**config.mk**
```make
export PLATFORM = ihp-sg13g2
export DESIGN_NAME = sram_word_array
export DESIGN_NICKNAME = d
export VERILOG_FILES = /design/src/rtl/sram_pkg.sv /design/src/rtl/sram_word.sv /design/src/rtl/sram_word_array.sv
export SDC_FILE = /design/constraint.sdc
export NUM_CORES = 1
export LEC_CHECK = 0
export ABC_AREA = 1
export ABC_CLOCK_PERIOD_IN_PS = 1630
export BUFFER_PORTS_ARGS = -buffer_cell sg13g2_buf_2
export CAP_MARGIN = 20
export CORE_ASPECT_RATIO = 1.1
export CORE_UTILIZATION = 45
export CTS_CLUSTER_DIAMETER = 80
export DETAILED_ROUTE_END_ITERATION = 8
export PLACE_DENSITY = 0.63
export SETUP_SLACK_MARGIN = 0.2
export SLEW_MARGIN = 20
export SYNTH_ARGS = -nofsm -noshare
export SYNTH_HDL_FRONTEND = slang
export SYNTH_SLANG_ARGS = --single-unit
```
**constraint.sdc**
```tcl
create_clock -name clk -period 1.63 [get_ports clk]
set_input_delay 0.163 -clock clk [delete_from_list [all_inputs] [get_ports clk]]
set_output_delay 0.163 -clock clk [all_outputs]
set_load 0.03 [all_outputs]
```
**src/rtl/sram_pkg.sv**
```systemverilog
// Shared definitions for the word-array memory macro.
//   state_e  : clear-engine FSM states
//   RW_READ  : rw encoding for a read request
//   RW_WRITE : rw encoding for a write request (same polarity as the word cell)
package sram_pkg;

  typedef enum logic [0:0] {
    ST_IDLE  = 1'b0,
    ST_CLEAR = 1'b1
  } state_e;

  localparam logic RW_READ  = 1'b0;
  localparam logic RW_WRITE = 1'b1;

endpackage : sram_pkg

```
**src/rtl/sram_word.sv**
```systemverilog
// Single storage word: WIDTH-bit register with a synchronous write enable.
//   clk   : rising-edge clock
//   rst_n : asynchronous active-low reset, clears the word to 0
//   we    : write enable, d is captured on the next rising edge
//   d     : write data
//   q     : stored word
module sram_word #(
  parameter int WIDTH = 8
) (
  input  logic             clk,
  input  logic             rst_n,
  input  logic             we,
  input  logic [WIDTH-1:0] d,
  output logic [WIDTH-1:0] q
);

  // NOTE: every storage word has a real async reset; the array must read as
  // all-zero immediately after reset, including when a clear was aborted.
  // NOTE: sequential state uses non-blocking assignments only, so all
  // registers sample values from before the edge.
  always_ff @(posedge clk or negedge rst_n) begin
    if (!rst_n) begin
      q <= '0;
    end else if (we) begin
      q <= d;
    end
  end

endmodule : sram_word

```
**src/rtl/sram_word_array.sv**
```systemverilog
// DEPTH x WIDTH memory array with a registered read port and a clear engine.
//   clk      : rising-edge clock
//   rst_n    : asynchronous active-low reset (array, FSM, counter, outputs)
//   sel      : request strobe, sampled on each edge while idle
//   rw       : 1 = write, 0 = read
//   addr     : word address; addresses >= DEPTH drop writes and read as 0
//   data_in  : write data
//   clear    : start a clear of the whole array (wins over sel)
//   data_out : registered read data, holds the last read value
//   rd_valid : one-cycle strobe, data_out was updated by the last edge
//   busy     : clear in progress, all requests ignored
module sram_word_array
  import sram_pkg::*;
#(
  parameter  int WIDTH  = 8,
  parameter  int DEPTH  = 16,
  localparam int ADDR_W = $clog2(DEPTH)
) (
  input  logic              clk,
  input  logic              rst_n,
  input  logic              sel,
  input  logic              rw,
  input  logic [ADDR_W-1:0] addr,
  input  logic [WIDTH-1:0]  data_in,
  input  logic              clear,
  output logic [WIDTH-1:0]  data_out,
  output logic              rd_valid,
  output logic              busy
);

  localparam logic [ADDR_W-1:0] LAST_IDX = ADDR_W'(DEPTH - 1);

  state_e            state;
  state_e            state_next;
  logic [ADDR_W-1:0] cnt;
  logic              req_ok;
  logic              rd_en;
  logic              wr_en;
  logic [DEPTH-1:0]  word_we;
  logic [WIDTH-1:0]  word_d;
  logic [WIDTH-1:0]  mem_q [DEPTH];
  logic [WIDTH-1:0]  rd_word;

  // Storage cells.
  for (genvar i = 0; i < DEPTH; i++) begin : g_word
    sram_word #(.WIDTH(WIDTH)) u_word (
      .clk   (clk),
      .rst_n (rst_n),
      .we    (word_we[i]),
      .d     (word_d),
      .q     (mem_q[i])
    );
  end

  // State register.
  always_ff @(posedge clk or negedge rst_n) begin
    if (!rst_n) begin
      state <= ST_IDLE;
    end else begin
      state <= state_next;
    end
  end

  // Next-state logic.
  // NOTE: each always_comb output gets a default first so no path leaves it
  // unassigned, which would otherwise infer a latch.
  always_comb begin
    state_next = state;
    unique case (state)
      ST_IDLE:  if (clear) state_next = ST_CLEAR;
      ST_CLEAR: if (cnt == LAST_IDX) state_next = ST_IDLE;
      default:  state_next = ST_IDLE;
    endcase
  end

  // Output / control decode. busy is a pure decode of the state register,
  // so it has no combinational path from any input.
  always_comb begin
    busy    = (state == ST_CLEAR);
    req_ok  = (state == ST_IDLE) && sel && !clear;
    rd_en   = req_ok && (rw == RW_READ);
    wr_en   = req_ok && (rw == RW_WRITE);
    word_d  = busy ? '0 : data_in;
    word_we = '0;
    // Only in-range indices exist in the decoder, so an address >= DEPTH
    // matches no word and the write is silently dropped.
    for (int i = 0; i < DEPTH; i++) begin
      if (busy) begin
        word_we[i] = (cnt == ADDR_W'(i));
      end else begin
        word_we[i] = wr_en && (addr == ADDR_W'(i));
      end
    end
  end

  // Read mux; an out-of-range address matches nothing and reads as 0.
  always_comb begin
    rd_word = '0;
    for (int i = 0; i < DEPTH; i++) begin
      if (addr == ADDR_W'(i)) rd_word = mem_q[i];
    end
  end

  // Read output register and clear counter.
  always_ff @(posedge clk or negedge rst_n) begin
    if (!rst_n) begin
      data_out <= '0;
      rd_valid <= 1'b0;
      cnt      <= '0;
    end else begin
      rd_valid <= rd_en;
      if (rd_en) data_out <= rd_word;
      if (state == ST_IDLE) begin
        cnt <= '0;
      end else if (cnt == LAST_IDX) begin
        cnt <= '0;  // last word written, never step past DEPTH-1
      end else begin
        cnt <= cnt + 1'b1;
      end
    end
  end

endmodule : sram_word_array

```
==> flow_metrics.tcl, run 1 <==
set metrics [dict create \
    status "complete, but fails checks" \
    violations "fanout limit" \
    drc 0 \
    grt_pass1_wl_um 42400 \
    yosys_warnings 1 \
    fmax_ghz 0.763 \
    antenna_left 0 \
    path_depth 11 \
    synthCells 731 \
    p_per_area_nw_per_um2 836 \
    routedWlPerCell_um 31.8 \
    clock_latency_ps 370 \
    startpoint "clear" \
    switching_share_pct 21.1 \
    taps 0 \
    drv_cap 0 \
    synth_top_area_share_pct 53.3 \
    r2r-end "g_word[12].u_word.q[0]" \
    end_kind "flip-flop" \
    io_buffers 26 \
    reg2reg_setup_slack_ps 330 \
    drv_fanout 1 \
    worst_pin_slew_ps 411 \
    synth_commonest_cells "nand2_1, dfrbpq_1, mux2_1" \
    syn-num-nets 748 \
    clk_path_buf_depth 3 \
    synth_area_leaders "dfrbpq_1, mux2_1, nand2_1" \
    drive_gt1_share_pct 15.1 \
    synth_top_flop_cell "dfrbpq_1" \
    yosysMostFrequentCell "nand2_1" \
    hold_class "input pin to flip-flop" \
    cts.reportedPaths.clkPinSlew_ps 30 \
    syn_area_um2 13100 \
    power.switching_mw 2.66 \
    crit_path_max_fanout 7 \
    via_per_inst 6.54 \
    place_congestion 0.497 \
    peakVddDrop_mv 12.8 \
    required_ps 1880 \
    grt_pass1_vias 5807 \
    rsz0062_at_grt "false" \
    grt-ovfl-total 0 \
    syn_area_per_cell_um2 17.9 \
    finalHoldViolCount 0 \
    reg2regPathDepth 9 \
    seqCellArea_um2 6960 \
    setup_viol_count_final 0 \
    ios 27 \
    internal-power_mw 9.94 \
    period_needed_ps 1310 \
    ys_types 24 \
    pwr-share-seq_pct 51.0 \
    drt_wl_total_um 27500 \
    crit_end "g_word[12].u_word.q[0]" \
    ys_seq_area_share_pct 53.3 \
    clock_power_share_pct 33.4 \
    coreArea_um2 28100 \
    cp_slowest_cell "dlygate4sd3_1" \
    p_leak_nw 924 \
    syn2layout_area_growth_pct 15.3 \
    multi_input_area_um2 5150 \
    diodes 0 \
    num-fill-cells 1508 \
    combPwrFrac_pct 15.7 \
    root_buffer "buf_8" \
    max_stage_delay_ps 360 \
    slew_headroom_pct 83.6 \
    p_total_mw 12.6 \
    die_h_um 214 \
    crit_arrival_ps 1560 \
    drtIter0Drc 295 \
    critPathLaunchType "input pin" \
    cts_tree "built" \
    finClkSkew_ps 6.44 \
    htreeDepth 5 \
    path_cells "dlygate4sd3_1 -> buf_2 -> inv_1 -> nand3_1 -> nor2b_2 -> buf_8 -> buf_8 -> nand2b_1 -> nand2_1 -> buf_2 -> mux2_1" \
    antenna_found_initial 0 \
    start_util_pct 46.4 \
    die_area_um2 42200 \
    hpwl_um 20800 \
    dr_total_vias 5648 \
    worstSetupPathType "input pin to flip-flop" \
    grt_max_degree 17 \
    drv_slew 0 \
    gr-usage-all-layers_pct 8.97 \
    worst_hold_slack_ps 74.7 \
    final_nets 868 \
    crit_family "buffers and inverters" \
    yosysTopAreaCell "dfrbpq_1" \
    first_pass_iters 5 \
    fp.dieW_um 197 \
    cp_num_buf_inv 6 \
    fin_setup_tns_ps 0 \
    post-route-period-util_pct 80.4 \
    rr_startpoint "busy" \
    cts_sinks 142 \
    rows 46 \
    cts_buffers 49 \
    synth_seq_cells 142 \
]
-- worst min-delay path by stage --
stage,startpoint,end,slack (ps),cells after the start
after floorplan,rst_n,busy,260,0
after global placement,cnt[0],cnt[0],280,1
after detailed placement,g_word[1].u_word.q[0],g_word[1].u_word.q[0],290,2
after CTS,data_in[0],g_word[4].u_word.q[0],60,3
after global routing,data_in[0],g_word[4].u_word.q[0],60,3
final,data_in[0],g_word[4].u_word.q[0],70,3
-- worst register-to-register path: stages, from the launching register on --
cell and delay (ps):
dfrbpq_2 230, inv_16 40, nand3_1 120, nor2b_2 90, buf_8 100, buf_8 80, nand2b_1 60, nand2_1 130
buf_2 170, mux2_1 180
-- cell type report --
class | instances | share of cell area (%)
sequential | 142 | 46.2
clock inverter | 14 | 0.506
clock buffer | 49 | 9.99
timing repair buffer | 121 | 7.42
multi-input combinational | 497 | 34.2
inverter | 40 | 1.65
-- routing by layer --
| metal | wire length, um | up-vias | part of all wire (%) | global-route usage (%) |
|---|---|---|---|---|
| Metal5 | 89 | - | 0.32 | 0 |
| Metal4 | 1410 | 7 | 5.2 | 0.497 |
| Metal3 | 12200 | 211 | 44 | 14.2 |
| Metal2 | 13800 | 2660 | 50 | 22.1 |
| Metal1 | - | 2770 | - | - |
-- flip-flops by register name, indices dropped and copies added (netlist names) --
signal and flops:
busy 1, data_out 8, rd_valid 1, g_word.u_word.q 128, cnt 4
-- cells by family after synthesis --
| logic type | after synthesis | share of synthesized area, % |
|---|---|---|
| AND/OR/NAND/NOR | 355 | 22.1 |
| flip-flops | 142 | 53.3 |
| multiplexers | 103 | 14.3 |
| buffers and inverters | 92 | 7.57 |
| AO/OA/AOI/OAI | 39 | 2.72 |
-- through the flow --
stage                     worst slack [ps]  std cells  util (%)  cell area, um^2
after CTS                              225        863      53.4            15000
after global routing                   244        863      53.5            15100
after global placement                 161        797      47.6            13400
after detailed placement               133        797      47.6            13400
final                                  319        863      53.5            15100
after floorplan                        391        731         -            13100
-- cell usage in the layout (no fill, tap or decap), types with 9 or more instances in the layout --
cell	instances
mux2_1	103
nor3_1	9
nor2_1	49
dfrbpq_1	141
nor2_2	11
o21ai_1	37
nand2b_1	10
nand2_2	12
nor2b_1	15
buf_1	71
buf_16	16
buf_2	38
nand3_1	91
buf_8	42
nand2_1	151
inv_1	52
-- repair_timing --
item / 4_1_cts / 5_1_grt
endpoints found under the setup margin: 15 / 49
gates cloned: 0 / 0
setup buffers: 2 / 0
hold endpoints to repair: 1 / 0
hold buffers: 1 / 0
resized for setup: 2 / 11
-- power by group through the flow --
stage	registers, mW	clock network [mW]	logic, mW
6_report	6.42	4.20	1.97
5_1_grt	6.49	4.40	2.14
2_1_floorplan	6.40	0	1.44
3_3_place_gp	6.43	0	1.91
3_5_place_dp	6.46	0	1.94
4_1_cts	6.42	4.22	1.96
No activity file was read; power rests on OpenSTA's default activity.
==> run 2, diff against run 1 <==
--- a/config.mk
+++ b/config.mk
@@ -6,14 +6,14 @@
 export NUM_CORES = 1
 export LEC_CHECK = 0
 export ABC_AREA = 1
-export ABC_CLOCK_PERIOD_IN_PS = 1630
+export ABC_CLOCK_PERIOD_IN_PS = 1100
 export BUFFER_PORTS_ARGS = -buffer_cell sg13g2_buf_2
 export CAP_MARGIN = 20
 export CORE_ASPECT_RATIO = 1.1
 export CORE_UTILIZATION = 45
 export CTS_CLUSTER_DIAMETER = 80
 export DETAILED_ROUTE_END_ITERATION = 8
-export PLACE_DENSITY = 0.63
+export PLACE_DENSITY = 0.66
 export SETUP_SLACK_MARGIN = 0.2
 export SLEW_MARGIN = 20
 export SYNTH_ARGS = -nofsm -noshare
==> constraint.sdc (replaced) <==
create_clock -name clk -period 1.1 [get_ports clk]
set_input_delay 0.11 -clock clk [delete_from_list [all_inputs] [get_ports clk]]
set_output_delay 0.11 -clock clk [all_outputs]
set_load 0.03 [all_outputs]
==> run 2 against run 1 <==
Hold slack got worse by 53 ps. Sequential share of layout area fell by 4.6 points. Global-route usage rose by 0.51 points. Combinational power rose by 88%. The run ends with fanout limit, setup timing unresolved. Sequential power rose by 48%. Wire length rose by 6.9%. Clock skew rose by 1.0 ps. Utilization rose by 6.0 points. Total power rose by 55%. Highest routed layer unchanged. Die area did not move.
==> flow_metrics.tcl, run 2 (same netlist as run 1, synthesis figures left out) <==
set metrics [dict create \
    status "complete, but fails checks" \
    violations "fanout limit, setup timing" \
    path_cells "inv_16 -> nand3_1 -> nor2b_2 -> buf_2 -> nand3_1 -> nand2_2 -> buf_8 -> nand2_1 -> o21ai_1" \
    syn2layout_area_growth_pct 28.2 \
    htreeDepth 5 \
    gr-usage-all-layers_pct 9.48 \
    switching_share_pct 21.5 \
    final_cell_mix "dfrbpq_1, nand2_1, mux2_1" \
    rsz0062_at_grt "true" \
    finClkSkew_ps 7.46 \
    ios 27 \
    cts_sinks 142 \
    via_per_inst 6.24 \
    period_needed_ps 1230 \
    cp_num_buf_inv 3 \
    die_area_um2 42200 \
    first_pass_iters 4 \
    antenna_left 0 \
    taps 0 \
    antenna_found_initial 0 \
    final_nets 955 \
    required_ps 1340 \
    critPathMostFrequentCell "nand3_1" \
    grt_pass1_vias 6196 \
    p_leak_nw 856 \
    cp_slowest_cell "dfrbpq_2" \
    top_register "g_word.u_word.q" \
    crit_path_max_fanout 8 \
    grt_pass1_wl_um 45100 \
    die_h_um 214 \
    drtIter0Drc 386 \
    crit_arrival_ps 1470 \
    drive_gt1_share_pct 27.2 \
    clock_latency_ps 370 \
    finalHoldViolCount 0 \
    fin_util_pct 59.5 \
    grt-ovfl-total 0 \
    routedWlPerCell_um 30.9 \
    dr_total_vias 5929 \
    worst_pin_slew_ps 252 \
    cts_tree "built" \
    max_stage_delay_ps 230 \
    top_regs "g_word.u_word.q (128), data_out (8), cnt (4)" \
    diodes 0 \
    io_buffers 26 \
    wl_metal2_um 15300 \
    end_kind "flip-flop" \
    p_total_mw 19.5 \
    critPathLaunchType "flip-flop" \
    grt_max_degree 17 \
    power.switching_mw 4.19 \
    drt_wl_total_um 29300 \
    start_util_pct 46.4 \
    clock_power_share_pct 32.2 \
    drv_fanout 1 \
    wl_metal4_um 1200 \
    post-route-period-util_pct 112 \
    drv_cap 0 \
    crit_family "simple AND/OR/NAND/NOR gates" \
    finalWorstSetupSlack_ps -128 \
    hold_class "input pin to flip-flop" \
    wl_metal3_um 12900 \
    place_congestion 0.478 \
    rows 46 \
    pwr-share-seq_pct 48.8 \
    mostFrequentLayoutCell "dfrbpq_1" \
    drv_slew 0 \
    p_per_area_nw_per_um2 1160 \
    internal-power_mw 15.3 \
    slew_headroom_pct 89.9 \
    worstSetupPathType "flip-flop to flip-flop" \
    largest_reg_flops 128 \
    setup_viol_count_final 131 \
    routed.top_layer "Metal5" \
    drc 0 \
    fmax_ghz 0.814 \
    fp.dieW_um 197 \
    root_buffer "buf_8" \
    combPwrFrac_pct 19.0 \
    peakVddDrop_mv 14.6 \
    coreArea_um2 28100 \
    hpwl_um 21500 \
    cts_buffers 49 \
    clk_path_buf_depth 3 \
    cts.reportedPaths.clkPinSlew_ps 30 \
]
==> run 2: cell count changes in the layout (fill, tap and decap cells not counted), sizes merged <==
cell,before,now
buf,169,256
==> run 2: timing repair <==
action / 4_1_cts / 5_1_grt
setup buffers: 17 / 10
resized for setup: 58 / 25
hold endpoints to repair: 0 / 1
endpoints found under the setup margin: 139 / 139
hold buffers: 0 / 1
pin swaps: 7 / 7
==> run 2: worst min-delay path, delay by kind of cell <==
kind	cells	cell delay (ps)
AO/OA/AOI/OAI	1	60
buffers and inverters	3	180
==> run 2: power groups by stage <==
stage                     clock [mW]  combinational, mW  sequential [mW]
final                           6.27               3.70             9.51
after global routing            6.56               3.96             9.60
after CTS                       6.28               3.51             9.50
after detailed placement           0               3.24             9.55
after global placement             0               3.16             9.50
after floorplan                    0               2.21             9.49
==> run 2: final timing paths <==
| check | to | slack [ps] | cells past startpoint | start |
|---|---|---|---|---|
| min in group asynchronous | g_word[8].u_word.q[2] | 140 | 2 | rst_n |
| max in group asynchronous | g_word[9].u_word.q[7] | 610 | 3 | rst_n |
| max reg2reg | g_word[1].u_word.q[0] | -130 | 9 | busy |
| min reg2reg | g_word[1].u_word.q[5] | 300 | 2 | g_word[1].u_word.q[5] |
| min | busy | 20 | 4 | clear |
| max | g_word[1].u_word.q[0] | -130 | 9 | busy |
==> run 2: metal layers <==
metal | GRT usage, % | up-vias
Metal5 | 0 | -
Metal1 | - | 2939
Metal2 | 24.1 | 2822
Metal4 | 0.0106 | 2
Metal3 | 14.9 | 166
==> run 2: through the flow <==
step / std cells / cell area (um^2) / hold slack (ps) / TNS, ps / setup WS [ps]
finish: 950 / 16700 / 22.1 / -9000 / -128
CTS: 939 / 16500 / 12.4 / -7380 / -106
floorplan: 731 / 13200 / 207 / -4010 / -82.7
global placement: 859 / 14400 / 289 / -10060 / -174
global route: 950 / 16700 / 1.02 / -17300 / -209
detailed placement: 859 / 14400 / 294 / -12800 / -201
==> run 2: layout make-up <==
cell class                      instances  area (um^2)
Multi-Input combinational cell        497         5380
Clock inverter                         14         76.2
Fill cell                            1410        11400
Clock buffer                           49         1500
Inverter                               40          249
Sequential cell                       142         6960
Timing Repair Buffer                  208         2570
==> run 3, diff against run 2 <==
--- a/config.mk
+++ b/config.mk
@@ -13,6 +13,7 @@
 export CORE_UTILIZATION = 45
 export CTS_CLUSTER_DIAMETER = 80
 export DETAILED_ROUTE_END_ITERATION = 8
+export HOLD_SLACK_MARGIN = 0.06
 export PLACE_DENSITY = 0.66
 export SETUP_SLACK_MARGIN = 0.2
 export SLEW_MARGIN = 20
==> run 3 against run 2 <==
The run still ends with fanout limit, setup timing unresolved. Global-route usage is essentially flat. Clock-buffer cell count is the same. Cell area grew 0.42%. Clock skew grew 1.9 ps. First-iteration DRC count shrank 8.0%. Sequential power is essentially flat. Fmax grew 0.86%. Setup slack gained 10 ps. Sequential cell count is the same. Critical path depth is the same. Highest routed layer unchanged.
==> flow_metrics.tcl, run 3 (same netlist as run 1, synthesis figures left out) <==
set metrics [dict create \
    status "complete, but fails checks" \
    violations "fanout limit, setup timing" \
    grt_pass1_wl_um 45300 \
    cts_sinks 142 \
    end_kind "flip-flop" \
    taps 0 \
    crit_end "g_word[1].u_word.q[0]" \
    required_ps 1340 \
    crit_arrival_ps 1460 \
    io_buffers 26 \
    via_per_inst 6.24 \
    grt_pass1_vias 6227 \
    r2r-end "g_word[1].u_word.q[0]" \
    cts_buffers 49 \
    p_leak_nw 854 \
    drtIter0Drc 355 \
    finClkSkew_ps 9.32 \
    crit_path_max_fanout 8 \
    finalHoldViolCount 0 \
    start_util_pct 46.4 \
    final_nets 959 \
    num-fill-cells 1402 \
    final_cell_mix "dfrbpq_1, nand2_1, mux2_1" \
    worst_pin_slew_ps 259 \
    post-route-period-util_pct 111 \
    critPathLaunchType "flip-flop" \
    place_congestion 0.478 \
    power.switching_mw 4.20 \
    root_buffer "buf_8" \
    antenna_found_initial 0 \
    drv_fanout 1 \
    rows 46 \
    first_pass_iters 5 \
    diodes 0 \
    hpwl_um 21500 \
    switching_share_pct 21.5 \
    die_area_um2 42200 \
    hold_class "input pin to flip-flop" \
    largest_reg_flops 128 \
    internal-power_mw 15.3 \
    htreeDepth 5 \
    drive_gt1_share_pct 27.3 \
    startpoint "busy" \
    ios 27 \
    combPwrFrac_pct 19.0 \
    fp.dieW_um 197 \
    dr_total_vias 5952 \
    rsz0062_at_grt "true" \
    drv_cap 0 \
    gr-usage-all-layers_pct 9.51 \
    stdcell_count 954 \
    drv_slew 0 \
    peakVddDrop_mv 14.6 \
    grt-ovfl-total 0 \
    setup_viol_count_final 131 \
    coreArea_um2 28100 \
    drt_wl_total_um 29400 \
    cts.reportedPaths.clkPinSlew_ps 30 \
    pre_cts_ws_ps -201 \
    mostFrequentLayoutCell "dfrbpq_1" \
    p_per_area_nw_per_um2 1160 \
    clk_path_buf_depth 3 \
    fin_setup_tns_ps -8610 \
    finalWorstSetupSlack_ps -118 \
    top_register "g_word.u_word.q" \
    p_total_mw 19.5 \
    fin_util_pct 59.8 \
    grt_max_degree 17 \
    slew_headroom_pct 89.7 \
    reg2reg_setup_slack_ps -120 \
    dp.cells 859 \
    pwr-share-seq_pct 48.8 \
    antenna_left 0 \
    syn2layout_area_growth_pct 28.7 \
    top_regs "g_word.u_word.q (128), data_out (8), cnt (4)" \
    clock_latency_ps 380 \
    worstSetupPathType "flip-flop to flip-flop" \
    rr_startpoint "busy" \
    drc 0 \
    clock_power_share_pct 32.1 \
    die_h_um 214 \
    cts_tree "built" \
    reg2regPathDepth 9 \
    routedWlPerCell_um 30.8 \
    fmax_ghz 0.821 \
    period_needed_ps 1220 \
]
[run 3: stage by stage]
stage	instance area [um^2]	hold WS, ps
2_1_floorplan	13200	207
3_3_place_gp	14400	289
3_5_place_dp	14400	294
4_1_cts	16500	75.5
5_1_grt	16800	63.6
6_report	16800	105
[run 3: worst min-delay path by stage]
stage | from | end | depth (start not counted)
finish | data_in[3] | g_word[3].u_word.q[3] | 5
global route | data_in[3] | g_word[3].u_word.q[3] | 5
CTS | data_in[6] | g_word[1].u_word.q[6] | 5
detailed placement | g_word[1].u_word.q[5] | g_word[1].u_word.q[5] | 2
global placement | g_word[1].u_word.q[4] | g_word[1].u_word.q[4] | 2
floorplan | rst_n | cnt[0] | 0
[run 3: final cells by class]
class	count	area [um^2]	area share, %
clock buffers	49	1500	8.95
clock inverters	14	76.2	0.453
repair buffers	212	2640	15.7
multi-input cells	497	5380	32.0
inverters	40	249	1.48
flip-flops and latches	142	6960	41.4
[run 3: worst max-delay path, stage by stage (launching register included)]
cell	delay, ps
dfrbpq_2	230
inv_16	30
nand3_1	130
nor2b_2	130
buf_2	150
nand3_1	100
nand2_2	100
buf_8	110
nand2_1	50
o21ai_1	50
[run 3: power by group through the flow]
stage,sequential [mW],combinational (mW),clock [mW]
6_report,9.52,3.71,6.27
4_1_cts,9.50,3.52,6.28
5_1_grt,9.60,3.97,6.56
3_5_place_dp,9.55,3.24,0
3_3_place_gp,9.50,3.16,0
2_1_floorplan,9.49,2.21,0
[run 3: per-layer routing]
| layer | global-route usage (%) | wire (um) | vias up |
|---|---|---|---|
| Metal1 | - | - | 2949 |
| Metal2 | 24.2 | 15300 | 2837 |
| Metal3 | 14.9 | 12900 | 162 |
| Metal4 | 0.0106 | 1120 | 4 |
| Metal5 | 0 | 25 | - |
[run 3: repair_timing]
item,in CTS,in global routing
hold buffers,4,1
endpoints found under the hold margin,4,1
gates resized for setup,58,27
cloned,0,0
pin swaps,7,7
setup buffers,17,10
endpoints found under the setup margin,139,139
